==> src/rtl/pdp8_bus_responder.sv <==
`default_nettype none
// ============================================================================
// Module      : pdp8_bus_responder
// Description : Far-end responder for the PDP-8 CPU's 8-bit multiplexed
//               external bus. It assembles a 12-bit address from two 6-bit
//               halves and builds 12-bit write words from three 4-bit nibbles.
//               It returns read data to the CPU one nibble at a time. Each data
//               access goes either to a synchronous 4K x 12 SRAM port or to a
//               selected 12-bit I/O device.
//
//               Bus decode of cpu_out:
//                 [7]   A : 1 = address phase, 0 = data phase / I/O select
//                 [6]   H : address half select (1 = upper six bits)
//                 [6:5] F : nibble field (00 hi, 01 mid, 10 lo + commit,
//                           11 = I/O select when A = 0)
//                 [4]   S : active-low write strobe (I/O select bit when F=11)
//                 [3:0]   : write nibble
//
// Ports       : clk        - clock
//               rst        - synchronous active-high reset
//               cpu_out    - CPU bus outputs
//               cpu_din    - nibble returned to the CPU (combinational)
//               mem_addr   - SRAM address (registered)
//               mem_rdata  - SRAM read data, valid one cycle after mem_addr
//               mem_we     - SRAM write enable, one-cycle pulse
//               mem_wdata  - SRAM write data
//               io_mode    - 1 = data phase targets the I/O port
//               io_sel     - selected I/O device
//               io_rd      - one-cycle pulse following an I/O select
//               io_rdata   - device read data, sampled while io_rd is high
//               io_wr      - one-cycle device write pulse
//               io_wdata   - device write data
//
// Revision    : 1.0 - initial release
// ============================================================================
module pdp8_bus_responder #(
    parameter int AW    = 12,   // fixed at 12 for the PDP-8
    parameter int SEL_W = 5
) (
    input  logic             clk,
    input  logic             rst,
    input  logic [7:0]       cpu_out,
    output logic [3:0]       cpu_din,
    output logic [AW-1:0]    mem_addr,
    input  logic [11:0]      mem_rdata,
    output logic             mem_we,
    output logic [11:0]      mem_wdata,
    output logic             io_mode,
    output logic [SEL_W-1:0] io_sel,
    output logic             io_rd,
    input  logic [11:0]      io_rdata,
    output logic             io_wr,
    output logic [11:0]      io_wdata
);

    localparam logic [1:0] c_F_HI  = 2'b00;
    localparam logic [1:0] c_F_MID = 2'b01;
    localparam logic [1:0] c_F_LO  = 2'b10;
    localparam logic [1:0] c_F_SEL = 2'b11;

    // ------------------------------------------------------------------
    // Bus field decode
    // ------------------------------------------------------------------
    logic       w_addr_phase;
    logic       w_addr_hi;
    logic [1:0] w_field;
    logic       w_strobe_n;
    logic [3:0] w_nibble;
    logic       w_io_select;
    logic       w_data_phase;
    logic       w_strobe_fall;
    logic       w_commit;
    logic [11:0] w_word;
    logic [11:0] w_src;

    assign w_addr_phase = cpu_out[7];
    assign w_addr_hi    = cpu_out[6];
    assign w_field      = cpu_out[6:5];
    assign w_strobe_n   = cpu_out[4];
    assign w_nibble     = cpu_out[3:0];

    assign w_io_select  = ~w_addr_phase & (w_field == c_F_SEL);
    assign w_data_phase = ~w_addr_phase & (w_field != c_F_SEL);

    // ------------------------------------------------------------------
    // Registered state
    // ------------------------------------------------------------------
    logic [AW-1:0]    r_addr;
    logic             r_io_mode;
    logic [SEL_W-1:0] r_io_sel;
    logic [3:0]       r_n_hi;
    logic [3:0]       r_n_mid;
    logic [11:0]      r_io_word;
    logic             r_strobe_prev;
    logic             r_mem_we;
    logic [11:0]      r_mem_wdata;
    logic             r_io_rd;
    logic             r_io_wr;
    logic [11:0]      r_io_wdata;

    // A capture or commit fires only on the high-to-low transition of S.
    // Holding S low therefore acts once.
    assign w_strobe_fall = w_data_phase & ~w_strobe_n & r_strobe_prev;
    assign w_commit      = w_strobe_fall & (w_field == c_F_LO);
    assign w_word        = {r_n_hi, r_n_mid, w_nibble};

    // Strobe history. Outside a data phase, S is not a strobe, so the history
    // is forced inactive. This makes the first low S of the next data phase
    // count as a fall.
    always_ff @(posedge clk) begin
        if (rst) begin
            r_strobe_prev <= 1'b1;
        end else if (w_data_phase) begin
            r_strobe_prev <= w_strobe_n;
        end else begin
            r_strobe_prev <= 1'b1;
        end
    end

    // Address assembly and target (memory / I/O) selection
    always_ff @(posedge clk) begin
        if (rst) begin
            r_addr    <= '0;
            r_io_mode <= 1'b0;
            r_io_sel  <= '0;
        end else if (w_addr_phase) begin
            if (w_addr_hi) begin
                r_addr[11:6] <= cpu_out[5:0];
            end else begin
                r_addr[5:0]  <= cpu_out[5:0];
            end
            r_io_mode <= 1'b0;
        end else if (w_io_select) begin
            r_io_mode <= 1'b1;
            r_io_sel  <= SEL_W'(cpu_out[4:0]);
        end
    end

    // Write nibble capture. The low nibble comes directly from the bus on the
    // commit cycle, so only the upper two nibbles need holding registers.
    always_ff @(posedge clk) begin
        if (rst) begin
            r_n_hi  <= 4'h0;
            r_n_mid <= 4'h0;
        end else if (w_strobe_fall) begin
            if (w_field == c_F_HI) begin
                r_n_hi <= w_nibble;
            end else if (w_field == c_F_MID) begin
                r_n_mid <= w_nibble;
            end
        end
    end

    // Write commit. The target is the io_mode value at commit time. The
    // write data registers hold their value between commits.
    always_ff @(posedge clk) begin
        if (rst) begin
            r_mem_we    <= 1'b0;
            r_io_wr     <= 1'b0;
            r_mem_wdata <= 12'h000;
            r_io_wdata  <= 12'h000;
        end else begin
            r_mem_we <= w_commit & ~r_io_mode;
            r_io_wr  <= w_commit &  r_io_mode;
            if (w_commit && !r_io_mode) begin
                r_mem_wdata <= w_word;
            end
            if (w_commit && r_io_mode) begin
                r_io_wdata <= w_word;
            end
        end
    end

    // I/O read handshake. io_rd is high for the cycle after each select, and
    // the device data is captured during that cycle. A repeated select
    // re-reads the device.
    always_ff @(posedge clk) begin
        if (rst) begin
            r_io_rd   <= 1'b0;
            r_io_word <= 12'h000;
        end else begin
            r_io_rd <= w_io_select;
            if (r_io_rd) begin
                r_io_word <= io_rdata;
            end
        end
    end

    // ------------------------------------------------------------------
    // Read return: nibble mux built from registered state plus the
    // synchronous SRAM output
    // ------------------------------------------------------------------
    assign w_src = r_io_mode ? r_io_word : mem_rdata;

    always_comb begin
        cpu_din = 4'h0;
        if (!rst && !w_addr_phase) begin
            case (w_field)
                c_F_HI:  cpu_din = w_src[11:8];
                c_F_MID: cpu_din = w_src[7:4];
                c_F_LO:  cpu_din = w_src[3:0];
                default: cpu_din = 4'h0;
            endcase
        end
    end

    // ------------------------------------------------------------------
    // Output assignments
    // ------------------------------------------------------------------
    assign mem_addr  = r_addr;
    assign mem_we    = r_mem_we;
    assign mem_wdata = r_mem_wdata;
    assign io_mode   = r_io_mode;
    assign io_sel    = r_io_sel;
    assign io_rd     = r_io_rd;
    assign io_wr     = r_io_wr;
    assign io_wdata  = r_io_wdata;

endmodule
`default_nettype wire

==> config.mk <==
export PLATFORM = asap7
export DESIGN_NAME = pdp8_bus_responder
export DESIGN_NICKNAME = d
export VERILOG_FILES = /design/src/rtl/pdp8_bus_responder.sv
export SDC_FILE = /design/constraint.sdc
export NUM_CORES = 1
export LEC_CHECK = 0
export BUFFER_PORTS_ARGS = -buffer_cell BUFx3_ASAP7_75t_R
export CAP_MARGIN = 25
export CORE_MARGIN = 1
export CORE_UTILIZATION = 40
export CORNER = TC
export DETAILED_ROUTE_END_ITERATION = 6
export SYNTH_ARGS = -nofsm -noshare
export SYNTH_HDL_FRONTEND = slang
export SYNTH_SLANG_ARGS = --single-unit
==> constraint.sdc <==
# times in ps, capacitances in fF
create_clock -name clk -period 250 [get_ports clk]
set_input_delay 50 -clock clk [delete_from_list [all_inputs] [get_ports clk]]
set_output_delay 50 -clock clk [all_outputs]
set_load 2 [all_outputs]
==> results_dict.tcl, run 1 <==
set metrics [dict create \
    wl_per_cell_um 1.720 \
    grt_pass1_vias 2919 \
    slew-limit-headroom_pct 77.96 \
    cts_buffers 9 \
    critPathMaxStageDelay_ps 64 \
    overflow 0 \
    rsz0062_at_grt "yes" \
    violations "negative setup slack" \
    antenna_left 0 \
    period_needed_ps 317.6 \
    skew_ps 5.760 \
    start_util_pct 41.02 \
    critPathRequiredTime_ps 200 \
    critPathBufInv 2 \
    viasPerCell 6.171 \
    min_period_over_period_pct 127.1 \
    nNetsFinal 445 \
    hp-class "primary input to register" \
    setup_slack_ps -67.64 \
    start_kind "register" \
    worstHoldStart "io_rdata[6]" \
    r2r_slack_ps 14 \
    avgSynthCellArea_um2 0.1300 \
    setup_violations 5 \
    critPathCaptureType "primary output" \
    path_class "register to primary output" \
    arrival_ps 268 \
    core_area_um2 101.4 \
    numPortBuffers 82 \
    dpl.cell_count 473 \
    syn-num-nets 354 \
    cts_root_buffer "BUFx2" \
    maxSlewViolCount 0 \
    worst_pin_slew_ps 70.53 \
    drt_iter0_drc 43 \
    clk_pin_slew_worst_paths_ps 41 \
    layout-drive-gt1-share_pct 47.60 \
    gp_congestion 0.5129 \
    grt.total_usage_pct 7.048 \
    critPathSlowestCell "DFFHQNx1" \
    syn2layout_area_growth_pct 28.36 \
    power.density_nw_per_um2 12100 \
    synth_cells 320 \
    clockBufferDepth 2 \
    r2r-end "mem_wdata[2]" \
    cpMostUsedCell "BUFx3" \
    wl_m4_um 68 \
    rows 37 \
    p_leak_nw 52.82 \
    vdd_drop_max_uv 3813 \
    power_uw 645.8 \
    whs_endpoint "r_io_word[6]" \
    cts_max_level 3 \
    crit_family "flip-flops" \
    cts_tree "done" \
    final_common_cell "BUFx3" \
    io_pins 83 \
    top_layer_used "M5" \
    synth_seq_cells 66 \
    hold_depth 2 \
    clk_latency_ps 65 \
    dieArea_um2 148.8 \
    final_cell_mix "93 x BUFx3, 66 x DFFHQNx1, 50 x INVx1" \
    fin_cells 490 \
    seq_area_frac_synth_pct 46.27 \
    first_pass_iters 2 \
    pre_cts_slack_ps 1.243 \
    grt_start_max_net_pins 28 \
    ys_warn_count 1 \
    num_antenna_cells 0 \
    die_w_um 12.20 \
    grt_pass1_wl_um 1357 \
    wl_m2_um 354 \
    hold_viol 0 \
    clock_sinks 66 \
    cts_hold_buf 0 \
    die_h_um 12.20 \
    drc 0 \
    rr_startpoint "io_mode" \
    vias 3024 \
    fillers 574 \
    status "finished, violations left" \
    max_freq_mhz 3148 \
    dpl.hpwl_um 624.6 \
    syn_area_um2 41.60 \
    maxCapViolCount 0 \
    r2r_cells 7 \
    synth.distinct_cells 22 \
    wirelength_um 843 \
    m3WireLength_um 378 \
    path_cells "BUFx3, OR4x1, OA211x2, AOI21x1, BUFx3" \
    critPathMaxFanout 8 \
]
## layer usage
layer	up-vias	track usage, %
M1	1251	-
M2	1562	15.92
M3	158	12.81
M4	53	3.128
M5	0	2.930
M6	0	0
M7	-	0
## registers in the layout (all words and copies together) (netlist names)
name	cells
io_mode	1
io_wr	1
mem_we	1
io_sel	5
mem_addr	12
r_n_hi	4
mem_wdata	12
io_wdata	12
r_io_word	12
r_n_mid	4
r_strobe_prev	1
io_rd	1
## worst max path at each step
stage / cells after the start / to / slack [ps] / startpoint
after floorplan: 5 / cpu_din[3] / 5 / cpu_out[5]
after global placement: 6 / cpu_din[3] / 2 / cpu_out[6]
after detailed placement: 6 / cpu_din[3] / 1 / cpu_out[6]
after CTS: 5 / cpu_din[3] / -69 / io_mode
after global routing: 5 / cpu_din[3] / -80 / io_mode
final: 5 / cpu_din[3] / -68 / io_mode
## area by class of cell
type,instances,area [µm²],share of cell area (%)
Clock inverter,6,0.7582,1.420
Tap cell,74,2.158,4.042
Inverter,52,2.362,4.424
Sequential cell,66,19.25,36.05
Clock buffer,10,1.094,2.048
Multi-Input combinational cell,179,18.18,34.05
Timing Repair Buffer,103,9.594,17.97
## Yosys cell counts
cell type,instances,area share [%]
AND5x2,1,0.70
OAI21x1,1,0.28
AO32x1,3,0.84
AND5x1,1,0.28
BUFx6f,1,0.35
DFFHQNx1,66,46
OA21x2,16,3.9
AO21x1,25,5.3
BUFx2,16,2.8
OR4x1,4,0.98
AND2x2,7,1.5
OR2x2,7,1.5
NAND2x1,40,8.4
BUFx3,6,1.3
INVx3,2,0.35
NOR2x1,8,1.7
NAND3x1,1,0.39
AOI21x1,14,3.9
OA211x2,46,13
OR5x1,2,0.56
INVx1,50,5.3
AND3x1,3,0.63
## kinds of logic after synthesis
logic type,count (synthesis),share of synthesized area (%)
buf+inv,75,10.02
flops,66,46.27
compound gates,105,27.13
simple gates,74,16.58
## power breakdown
part	switching (mW)	internal (mW)	total, mW
Combinational	0.0437	0.0526	0.0963
Sequential	0.00686	0.324	0.331
Clock	0.130	0.0890	0.219
## stage by stage
stage	hold slack [ps]	utilization, %	instance area, µm²	setup TNS (ps)
4_1_cts	5.498	52.49	53.23	-268.3
6_report	6.733	52.65	53.39	-261.6
2_1_floorplan	51.37	-	41.60	0
3_5_place_dp	53.22	50.42	51.13	0
5_1_grt	0.9401	52.65	53.39	-323.9
3_3_place_gp	52.89	50.42	51.13	0
## what timing repair did
item,in CTS,in global routing
resized for setup,6,1
pin swaps,0,1
setup buffers,0,1
setup endpoints to repair,5,6
hold endpoints to repair,0,0
Power figures use the tool's default switching activity.
==> inputs of run 2 (changes only) <==
==> constraint.sdc (replaced) <==
# times in ps, capacitances in fF
create_clock -name clk -period 250 [get_ports clk]
set_input_delay 25 -clock clk [delete_from_list [all_inputs] [get_ports clk]]
set_output_delay 25 -clock clk [all_outputs]
set_load 2 [all_outputs]
==> run 2 against run 1 <==
  * The flow still finishes with violations (negative setup slack)
  * Cell count increased by 3.3%
  * Sequential power hardly changed
  * Clock-buffer cell count increased by 4
  * Clock skew decreased by 0.29 ps
  * First-iteration DRC count rose by 67%
  * Combinational power grew 2.1%
  * Global-route usage grew 0.083 points
  * Worst setup slack improved by 30 ps
  * Die area unchanged
  * Cell area increased by 1.5%
  * Critical path depth up 1
  * Register-to-register slack got worse by 6 ps
  * Critical path type unchanged
==> results_dict.tcl, run 2 (same netlist as run 1, synthesis figures left out) <==
set metrics [dict create \
    layout-drive-gt1-share_pct 50.00 \
    drt_iter0_drc 72 \
    clk_latency_ps 63 \
    grt_pass1_vias 2953 \
    path_class "register to primary output" \
    arrival_ps 263 \
    nNetsFinal 461 \
    cts_root_buffer "BUFx2" \
    max_freq_mhz 3477 \
    rows 37 \
    worst_pin_slew_ps 111.6 \
    num_antenna_cells 0 \
    dpl.hpwl_um 613.4 \
    critPathSlowestCell "DFFHQNx1" \
    slew-limit-headroom_pct 65.13 \
    grt.total_usage_pct 7.131 \
    p_leak_nw 53.16 \
    syn2layout_area_growth_pct 30.25 \
    grt_start_max_net_pins 52 \
    core_area_um2 101.4 \
    fin_tns_setup_ps -147.2 \
    cts_buffers 9 \
    io_pins 83 \
    critPathMaxStageDelay_ps 66 \
    wirelength_um 865 \
    vias 3162 \
    dieArea_um2 148.8 \
    critPathMaxFanout 8 \
    start_util_pct 41.02 \
    maxSlewViolCount 0 \
    period_needed_ps 287.6 \
    path_cells "BUFx6f, NOR2x1, AO21x1, AO32x1, OA21x2, BUFx3" \
    first_pass_iters 2 \
    start_kind "register" \
    wl_per_cell_um 1.709 \
    finish.utilization_pct 53.42 \
    die_h_um 12.20 \
    viasPerCell 6.249 \
    gp_congestion 0.5067 \
    final_cell_mix "91 x BUFx3, 66 x DFFHQNx1, 50 x INVx1" \
    power_uw 655.1 \
    hp-class "primary input to register" \
    min_period_over_period_pct 115.0 \
    drc 0 \
    clk_pin_slew_worst_paths_ps 32 \
    hold_viol 0 \
    vdd_drop_max_uv 3848 \
    clock_sinks 66 \
    critPathRequiredTime_ps 225 \
    fillers 582 \
    overflow 0 \
    maxCapViolCount 0 \
    hold_slack_ps 6.517 \
    final_common_cell "BUFx3" \
    cts_tree "done" \
    fin_cells 506 \
    numPortBuffers 82 \
    rsz0062_at_grt "yes" \
    power.density_nw_per_um2 12090 \
    skew_ps 5.471 \
    setup_slack_ps -37.60 \
    antenna_left 0 \
    cts_max_level 3 \
    status "finished, violations left" \
    dpl.cell_count 462 \
    clockBufferDepth 2 \
    setup_violations 4 \
    die_w_um 12.20 \
    grt_pass1_wl_um 1357 \
    violations "negative setup slack" \
    critPathCaptureType "primary output" \
]
[run 2: cell count changes in the layout (fill, tap and decap cells not counted), sizes merged]
| cell | before | now |
|---|---|---|
| INV | 57 | 54 |
| BUF | 113 | 133 |
| CKINVDC | 1 | 0 |
[run 2: final timing paths]
kind | cells past startpoint | slack [ps] | from | end
worst max-delay path | 6 | -38 | io_mode | cpu_din[1]
worst min-delay path | 3 | 7 | io_rdata[4] | r_io_word[4]
worst max register to register | 5 | 8 | io_mode | io_wdata[9]
worst min register to register | 1 | 51 | mem_wdata[5] | mem_wdata[5]
[run 2: worst max-delay path, delay by kind of cell (launching register included)]
family,cells,cell delay [ps]
flip-flops,1,66
AND/OR/NAND/NOR,1,12
buffers and inverters,2,45
AO/OA/AOI/OAI,3,76
[run 2: timing repair]
item	4_1_cts	5_1_grt
setup buffers	3	2
pin swaps	2	2
hold buffers	15	8
endpoints found under the hold margin	50	8
gates resized for setup	5	1
setup endpoints to repair	5	17
[run 2: power by group]
part	leakage [nW]	total [mW]	internal, mW	switching [mW]
combinational	36.4	0.0983	0.0539	0.0443
sequential	14.6	0.332	0.324	0.00730
clock	2.11	0.225	0.111	0.114
[run 2: routing by layer]
metal,up-vias,global-route usage [%],wire length (µm)
M1,1283,-,-
M2,1655,15.27,340
M3,161,13.45,408
M4,63,2.566,61
M5,0,3.897,55
M6,0,0,0
M7,-,0,0
[run 2: layout make-up]
class | count | area (µm²) | share of cell area [%]
clock inverter | 2 | 0.1750 | 0.3229
clock buffer | 14 | 1.560 | 2.879
tap | 74 | 2.158 | 3.983
inverter | 52 | 2.333 | 4.306
timing repair buffer | 119 | 10.34 | 19.08
multi-input combinational | 179 | 18.37 | 33.91
sequential | 66 | 19.25 | 35.52
[run 2: through the flow]
| stage | setup WS, ps | cell area (µm²) |
|---|---|---|
| finish | -37.60 | 54.18 |
| global route | -50.04 | 54.18 |
| CTS | -40.24 | 53.33 |
| detailed placement | 18.83 | 49.94 |
| global placement | 22.99 | 49.94 |
| floorplan | 22.26 | 41.60 |
==> inputs of run 3 (changes only) <==
Settings changed: ABC_AREA set to 1, TNS_END_PERCENT set to 5.
==> run 3 against run 2 <==
  * The flow still finishes with violations (negative setup slack)
  * Sequential power about the same
  * Non-clock buffer count increased by 1
  * Total power rose by 13%
  * Cell count increased by 8.3%
  * Global-route usage decreased by 0.63 points
  * Clock-buffer cell count up 1
==> results_dict.tcl, run 3 <==
set metrics [dict create \
    synth_top_area_share_pct 39.18 \
    m3WireLength_um 399 \
    vdd_drop_max_uv 5500 \
    grt_pass1_vias 3163 \
    gp_congestion 0.5227 \
    ys_warn_count 1 \
    synth_seq_cells 66 \
    min_period_over_period_pct 112.7 \
    path_class "register to primary output" \
    critPathCaptureType "primary output" \
    core_area_um2 119.0 \
    synthTopCellsByCount "66 x DFFHQNx1, 55 x INVx1, 33 x NAND2x1, 33 x OAI21x1, 25 x NOR2x2" \
    cts_buffers 9 \
    first_pass_iters 2 \
    cts_root_buffer "BUFx4" \
    worst_pin_slew_ps 99.77 \
    drt_iter0_drc 53 \
    grt.total_usage_pct 6.500 \
    seq_area_frac_synth_pct 39.18 \
    violations "negative setup slack" \
    synth_cells 358 \
    power_uw 741.8 \
    dpl.hpwl_um 629.4 \
    ys.flop_type "DFFHQNx1" \
    viasPerCell 5.721 \
    num_antenna_cells 0 \
    wl_m4_um 80 \
    hold_depth 3 \
    start_util_pct 41.29 \
    setup_violations 4 \
    rows 40 \
    rsz0062_at_grt "yes" \
    numPortBuffers 82 \
    max_freq_mhz 3549 \
    r2r_cells 8 \
    clock_sinks 66 \
    io_pins 83 \
    maxSlewViolCount 0 \
    overflow 0 \
    critPathSlowestCell "DFFHQNx1" \
    async_reset_ff_share_pct 0 \
    regArea_um2 19.25 \
    final_cell_mix "92 x BUFx3, 66 x DFFHQNx1, 55 x INVx1" \
    synth.distinct_cells 24 \
    r2r_slack_ps 7 \
    syn2layout_area_growth_pct 24.84 \
    synth_most_common_cell "DFFHQNx1" \
    cts_tree "done" \
    crit_family "flip-flops" \
    clk_latency_ps 61 \
    p_leak_nw 60.90 \
    grt_pass1_wl_um 1423 \
    slew-limit-headroom_pct 68.82 \
    wirelength_um 862 \
    final_common_cell "BUFx3" \
    nNetsFinal 497 \
    clk_pin_slew_worst_paths_ps 23 \
    critPathMaxFanout 5 \
    power.density_nw_per_um2 12100 \
    rr_startpoint "io_mode" \
    ys_top_cells_by_area "DFFHQNx1 39%, OAI21x1 7.8%, NOR2x2 7.4%, NAND2x1 5.9%, OA211x2 5.0%" \
    cts_max_level 3 \
    status "finished, violations left" \
    hold_viol 0 \
    critPathMaxStageDelay_ps 72 \
    arrival_ps 257 \
    avgSynthCellArea_um2 0.1372 \
    dpl_cell_area_um2 56.37 \
    pre_cts_slack_ps 26.21 \
    hp-class "primary input to register" \
    worstHoldStart "cpu_out[7]" \
    design_area_um2 61.32 \
    skew_ps 3.442 \
    maxCapViolCount 0 \
    whs_endpoint "mem_addr[5]" \
    wl_per_cell_um 1.573 \
    antenna_left 0 \
    vias 3135 \
    syn-num-nets 392 \
    die_w_um 13.08 \
    drc 0 \
    synth_largest_area_cell "DFFHQNx1" \
    fillers 629 \
    grt_start_max_net_pins 26 \
    path_cells "BUFx6f, AND2x2, OA21x2, NOR2x1, AOI21x1, BUFx3" \
    syn_area_um2 49.12 \
    clockBufferDepth 2 \
    critPathRequiredTime_ps 225 \
    die_h_um 13.08 \
    wl_m2_um 344 \
    start_kind "register" \
    setup_slack_ps -31.79 \
    period_needed_ps 281.8 \
    r2r-end "io_wdata[4]" \
    layout-drive-gt1-share_pct 48.72 \
    multi_input_area_um2 24.03 \
    dieArea_um2 171.1 \
    critPathBufInv 2 \
]
-- run 3: cell types whose count changed after synthesis, sizes merged, moves of 8 or more --
cell / delta
OAI21: +32
NOR2: +34
OA211: -25
AND2: +25
OA21: -8
AO21: -14
-- run 3: how the worst max path moves through the flow --
| stage | from | to | slack (ps) | cells after the start |
|---|---|---|---|---|
| 2_1_floorplan | io_mode | mem_wdata[10] | 51 | 5 |
| 6_report | io_mode | cpu_din[0] | -32 | 6 |
| 5_1_grt | io_mode | cpu_din[1] | -42 | 6 |
| 4_1_cts | io_mode | cpu_din[2] | -34 | 6 |
| 3_3_place_gp | io_mode | cpu_din[2] | 29 | 6 |
| 3_5_place_dp | io_mode | cpu_din[0] | 26 | 6 |
-- run 3: area by class of cell --
cell class / count / area share, %
clock buffers: 15 / 3.757
repair buffers: 120 / 17.43
flip-flops and latches: 66 / 31.38
inverters: 58 / 4.327
multi-input cells: 208 / 39.18
clock inverters: 1 / 0.1189
well taps: 80 / 3.804
-- run 3: worst register-to-register path: stages, from the launching register on --
cell and delay (ps):
DFFHQNx1 73, INVx4 15, BUFx6f 23, BUFx3 20, BUFx3 19, NAND3x2 17, BUFx12f 27, OAI21x1 28
NOR2x2 11
-- run 3: cell families (layout without fill, tap and decap cells) --
kind of cell    count (synthesis)  in the layout  share of synthesized area, %
simple gates                  112            112                         26.06
compound gates                 96             96                         22.74
buf+inv                        84            194                         12.02
flops                          66             66                         39.18
-- run 3: what timing repair did --
item | in CTS | in global routing
endpoints found under the hold margin | 40 | 0
hold buffers | 21 | 0
resized for setup | 4 | 4
setup endpoints to repair | 4 | 4
setup buffers | 0 | 7
gates cloned | 0 | 1
-- run 3: power by group --
group          internal, mW  total, mW  leakage [nW]  switching [mW]
Combinational        0.0556      0.114          43.1          0.0585
Sequential            0.325      0.332          14.6         0.00741
Clock                 0.181      0.296          3.23           0.115
-- run 3: per-stage QoR --
| step | TNS (ps) | std cells | hold WS (ps) | util [%] |
|---|---|---|---|---|
| floorplan | 0 | 358 | 30.93 | - |
| global placement | 0 | 503 | 45.77 | 47.38 |
| detailed placement | 0 | 503 | 45.19 | 47.38 |
| CTS | -132.9 | 540 | 5.316 | 50.74 |
| global route | -165.4 | 548 | 4.691 | 51.54 |
| finish | -122.2 | 548 | 7.078 | 51.54 |
-- run 3: layer usage --
layer  global-route usage [%]  part of all wire [%]
M2                      14.28                    40
M3                      11.90                    46
M4                      3.554                   9.3
M5                      2.397                   4.3
M6                          0                     0
M7                          0                     0
